## config.mk

```make
export PLATFORM = asap7
export DESIGN_NAME = interrupt_source
export DESIGN_NICKNAME = d
export VERILOG_FILES = /design/src/rtl/interrupt_source.sv
export SDC_FILE = /design/constraint.sdc
export NUM_CORES = 1
export LEC_CHECK = 0
export BUFFER_PORTS_ARGS = -buffer_cell BUFx4_ASAP7_75t_R
export CAP_MARGIN = 25
export CORE_ASPECT_RATIO = 0.5
export CORE_MARGIN = 2.5
export CORE_UTILIZATION = 40
export CORNER = TC
export DETAILED_ROUTE_END_ITERATION = 7
export HOLD_SLACK_MARGIN = 12.0
export SLEW_MARGIN = 20
export SYNTH_ARGS = -nofsm -noshare
export SYNTH_HDL_FRONTEND = slang
export SYNTH_SLANG_ARGS = --single-unit
```

## constraint.sdc

```tcl
# times in ps, capacitances in fF
create_clock -name phi2 -period 280 [get_ports phi2]
set_input_delay 14 -clock phi2 [delete_from_list [all_inputs] [get_ports phi2]]
set_output_delay 14 -clock phi2 [all_outputs]
set_load 5 [all_outputs]
```

## src/rtl/interrupt_source.sv

```systemverilog
// CPU-side reset sequencer and NMI/IRQ generator for a 65xx-style bus on the phi2 clock.
// Sequences resb around the reset-vector fetch and shapes NMI/IRQ lines.
module interrupt_source #(
    parameter int unsigned HOLD_CYCLES = 4,
    parameter int unsigned NMI_WIDTH   = 2,
    parameter int unsigned TIMEOUT     = 32
) (
    input  logic       phi2,
    input  logic       res,
    input  logic       soft_reset_req,
    input  logic       nmi_req,
    input  logic [3:0] irq_src,
    input  logic [3:0] irq_mask,
    input  logic       vpb,
    output logic       resb,
    output logic       nmib,
    output logic       irqb,
    output logic       reset_busy,
    output logic       reset_timeout,
    output logic [3:0] irq_status,
    output logic [7:0] vec_count
);

    localparam int unsigned CntMax = (HOLD_CYCLES > TIMEOUT) ? HOLD_CYCLES : TIMEOUT;
    localparam int unsigned CntW   = $clog2(CntMax + 1);
    localparam int unsigned NmiW   = $clog2(NMI_WIDTH + 1);

    localparam logic [CntW-1:0] HoldLast = CntW'(HOLD_CYCLES - 1);
    localparam logic [CntW-1:0] ToLast   = CntW'(TIMEOUT - 1);
    localparam logic [NmiW-1:0] NmiLast  = NmiW'(NMI_WIDTH - 1);

    typedef enum logic [1:0] {
        StHold,
        StRelease,
        StVector,
        StIdle
    } rst_state_e;

    rst_state_e      state_q, state_d;
    logic [CntW-1:0] cnt_q, cnt_d;
    logic            resb_q, resb_d;
    logic            timeout_q, timeout_d;
    logic [7:0]      vec_q, vec_d;
    logic [1:0]      vpb_run_q, vpb_run_d;
    logic            vec_inc;

    logic            nmi_prev_q;
    logic            nmi_event;
    logic            nmib_q, nmib_d;
    logic            nmi_pend_q, nmi_pend_d;
    logic [NmiW-1:0] nmi_cnt_q, nmi_cnt_d;

    logic            irqb_q, irqb_d;
    logic [3:0]      irq_status_q, irq_status_d;
    logic            busy;

    assign busy = (state_q != StIdle);

    // Reset sequencer; the RELEASE counter keeps its value across a failed VECTOR attempt.
    always_comb begin
        state_d   = state_q;
        cnt_d     = cnt_q;
        timeout_d = timeout_q;
        vec_inc   = 1'b0;
        unique case (state_q)
            StHold: begin
                if (cnt_q == HoldLast) begin
                    state_d = StRelease;
                    cnt_d   = '0;
                end else begin
                    cnt_d = cnt_q + 1'b1;
                end
            end
            StRelease: begin
                if (cnt_q == ToLast) begin
                    timeout_d = 1'b1;
                    state_d   = StIdle;
                end else begin
                    cnt_d = cnt_q + 1'b1;
                    if (!vpb) begin
                        state_d = StVector;
                    end
                end
            end
            StVector: begin
                if (!vpb) begin
                    state_d = StIdle;
                    vec_inc = 1'b1;
                end else begin
                    state_d = StRelease;
                end
            end
            StIdle: begin
                if (soft_reset_req) begin
                    state_d = StHold;
                    cnt_d   = '0;
                end
                if (!vpb && (vpb_run_q == 2'd1)) begin
                    vec_inc = 1'b1;
                end
            end
            default: begin
                state_d = StHold;
                cnt_d   = '0;
            end
        endcase
    end

    // Saturating length of the current vpb-low run: 0 = high, 1 = one low cycle, 2 = longer.
    always_comb begin
        vpb_run_d = vpb_run_q;
        if (vpb) begin
            vpb_run_d = 2'd0;
        end else if (vpb_run_q != 2'd2) begin
            vpb_run_d = vpb_run_q + 2'd1;
        end
    end

    always_comb begin
        resb_d = (state_d != StHold);
        vec_d  = vec_inc ? (vec_q + 8'd1) : vec_q;
    end

    assign nmi_event = nmi_req & ~nmi_prev_q;

    // NMI pulse shaper: one pending event queued while low, served after one high cycle.
    always_comb begin
        nmib_d     = nmib_q;
        nmi_pend_d = nmi_pend_q;
        nmi_cnt_d  = nmi_cnt_q;
        if (busy) begin
            nmib_d     = 1'b1;
            nmi_pend_d = 1'b0;
            nmi_cnt_d  = '0;
        end else if (!nmib_q) begin
            if (nmi_event) begin
                nmi_pend_d = 1'b1;
            end
            if (nmi_cnt_q == NmiLast) begin
                nmib_d    = 1'b1;
                nmi_cnt_d = '0;
            end else begin
                nmi_cnt_d = nmi_cnt_q + 1'b1;
            end
        end else if (nmi_event || nmi_pend_q) begin
            nmib_d     = 1'b0;
            nmi_pend_d = 1'b0;
            nmi_cnt_d  = '0;
        end
    end

    always_comb begin
        irq_status_d = irq_src & irq_mask;
        irqb_d       = busy | ~(|(irq_src & irq_mask));
    end

    always_ff @(posedge phi2) begin
        if (res) begin
            state_q      <= StHold;
            cnt_q        <= '0;
            resb_q       <= 1'b0;
            timeout_q    <= 1'b0;
            vec_q        <= 8'd0;
            vpb_run_q    <= 2'd0;
            nmi_prev_q   <= 1'b0;
            nmib_q       <= 1'b1;
            nmi_pend_q   <= 1'b0;
            nmi_cnt_q    <= '0;
            irqb_q       <= 1'b1;
            irq_status_q <= 4'd0;
        end else begin
            state_q      <= state_d;
            cnt_q        <= cnt_d;
            resb_q       <= resb_d;
            timeout_q    <= timeout_d;
            vec_q        <= vec_d;
            vpb_run_q    <= vpb_run_d;
            nmi_prev_q   <= nmi_req;
            nmib_q       <= nmib_d;
            nmi_pend_q   <= nmi_pend_d;
            nmi_cnt_q    <= nmi_cnt_d;
            irqb_q       <= irqb_d;
            irq_status_q <= irq_status_d;
        end
    end

    assign resb          = resb_q;
    assign nmib          = nmib_q;
    assign irqb          = irqb_q;
    assign reset_busy    = busy;
    assign reset_timeout = timeout_q;
    assign irq_status    = irq_status_q;
    assign vec_count     = vec_q;

endmodule

```

==> impl_metrics.tcl <==
set metrics [dict create \
    fp.dieH_um 10.0 \
    yosysTopAreaCell "DFFHQNx1" \
    gr-total-overflow 0 \
    grt_max_degree 16 \
    diodes 0 \
    grt_pass1_vias 1527 \
    die_width_um 15.1 \
    synth_cell_types 28 \
    hold_buffers 24 \
    crit_path_max_incr_delay_ps 57 \
    path_max_fanout 6 \
    rsz0062_at_grt "no" \
    avgSynthCellArea_sq_um 0.124 \
    tns_ps 0 \
    cts-htree-levels 2 \
    drc 0 \
    hold_violations 0 \
    dr.max_layer_used "M5" \
    cp_num_buf_inv 0 \
    setup_viol 0 \
    cts_buffers 5 \
    slew_headroom_pct 68.0 \
    rows 17 \
    p_leak_nw 27.4 \
    m4_length_um 41 \
    worstPathArrival_ps 297 \
    die-area_sq_um 151 \
    layout.cells.non_filler 258 \
    power.density_nw_per_um2 9830 \
    outcome "complete, no violations" \
    ys_warn_count 1 \
    first_pass_iters 4 \
    crit_family "simple AND/OR/NAND/NOR gates" \
    clkLatencyLatePin_ps 51 \
    dp_hpwl_um 321 \
    ir_worst_vdd_mv 2.96 \
    wl_per_cell_um 1.67 \
    period_share_pct 91.9 \
    cts_root_buf "BUFx2" \
    core_sq_um 45.9 \
    hp-class "input port to flip-flop" \
    dr_wl_m3_um 192 \
    wl_m2_um 174 \
    gr-usage-all-layers_pct 3.57 \
    grt_pass1_wl_um 702 \
    syn-num-nets 176 \
    drtAntennaViolNets 0 \
    start_util_pct 44.1 \
    fillers 259 \
    syn_inst 163 \
    cts_setup_buffers 0 \
    vias_per_cell 6.09 \
    netlist.area_leader.share_pct 43.2 \
    totalPowerFinal_w 0.000264 \
    critPathKind "flip-flop to flip-flop" \
    place_inst 227 \
    cts_resized 0 \
    clk_pin_slew_ps 29 \
    clkSinkCount 30 \
    seq_area_frac_synth_pct 43.2 \
    drive_above_1_share_pct 40.6 \
    syn-cell-area_sq_um 20.2 \
    drt_iter0_drc 32 \
    end_kind "flip-flop" \
    drt-total-wl_um 432 \
    start_kind "flip-flop" \
    yosys-top-cells-area "DFFHQNx1, AND3x1, INVx1" \
    routabilityCongestion 0.542 \
    finalNetCount 237 \
    mostFrequentLayoutCells "INVx1, DFFHQNx1, BUFx2, BUFx4, AND3x1" \
    ys_ff_latch 30 \
    num_io_pins 30 \
    max_cap_viol_count 0 \
    finalClockSkew_ps 4.46 \
    area_delta_synth_final_pct 32.6 \
    clk_path_buf_depth 2 \
    worst_path_max_delay_cell "DFFHQNx1" \
    critPathRequiredTime_ps 320 \
    tightest_slew_ps 102 \
    cts_tree "done" \
    slew_viol_final 0 \
    io_buffer_count 29 \
    path_cells "OR4x1, OR4x2, NAND2x1, AO21x2, OR2x6" \
    dr_total_vias 1571 \
    fmax_ghz 3.89 \
    hold_slack_ps 16.3 \
    final.min_clock_period_ps 257 \
]
==> where the power goes <==
part	switching, W	internal (W)
clock	0.0000427	0.0000479
combinational	0.0000183	0.0000221
sequential	0.00000200	0.000131
==> registers in the layout, indices dropped and copies added, names as in the netlist <==
register	flops
nmi_cnt_q	2
nmi_pend_q	1
nmi_prev_q	1
state_q	2
irq_status	4
cnt_q	6
reset_timeout	1
nmib	1
irqb	1
resb	1
vec_count	8
vpb_run_q	2
==> layer usage <==
metal,track usage (%),vias to the layer above
M7,0,-
M3,6.53,82
M5,1.61,0
M1,-,665
M6,0,0
M4,2.25,20
M2,7.14,804
==> cells by family after synthesis <==
group	Yosys count	synth area share (%)
buffers and inverters	36	8.86
AND/OR/NAND/NOR	64	29.6
flip-flops	30	43.2
AO/OA/AOI/OAI	29	15.1
XOR/XNOR	4	3.17
==> final cells by class <==
class | instances | area [sq um] | share of cell area (%)
Tap cell | 34 | 0.991 | 3.69
Timing Repair Buffer | 60 | 5.32 | 19.8
Sequential cell | 30 | 8.75 | 32.6
Multi-Input combinational cell | 97 | 9.70 | 36.1
Clock buffer | 7 | 0.773 | 2.88
Inverter | 30 | 1.31 | 4.89
==> cells in the mapped netlist (all sizes together) <==
cell / n
AND3: 17
DFFHQN: 30
OR5: 1
AO32: 1
OAI21: 4
OA211: 4
AND2: 8
AOI211: 1
OR4: 6
OA21: 3
XNOR2: 3
AO22: 2
AND5: 2
OR3: 10
BUF: 6
XOR2: 1
AO21: 13
INV: 30
AND4: 3
OR2: 1
AOI21: 1
NOR2: 10
NAND2: 6
==> worst min-delay path, cell delays in order <==
cell    delay, ps
BUFx2          13
BUFx4          27
NOR2x1         10
AO21x1         19
==> path summary, 6_finish.rpt <==
path                 start             to  slack [ps]  cells after the start
min                    res       cnt_q[4]          16                      4
max reg2reg       cnt_q[2]           resb          23                      5
max               cnt_q[2]           resb          23                      5
min reg2reg  reset_timeout  reset_timeout          55                      1
==> stage by stage <==
step / setup WS [ps] / cell area [sq um] / utilization [%]
floorplan: 17.8 / 20.2 / -
global placement: 28.4 / 24.3 / 53.0
detailed placement: 25.3 / 24.3 / 53.0
CTS: 22.8 / 26.8 / 58.5
global route: 15.5 / 26.8 / 58.5
finish: 22.8 / 26.8 / 58.5
Note: power is estimated with default switching activity, not from simulation.
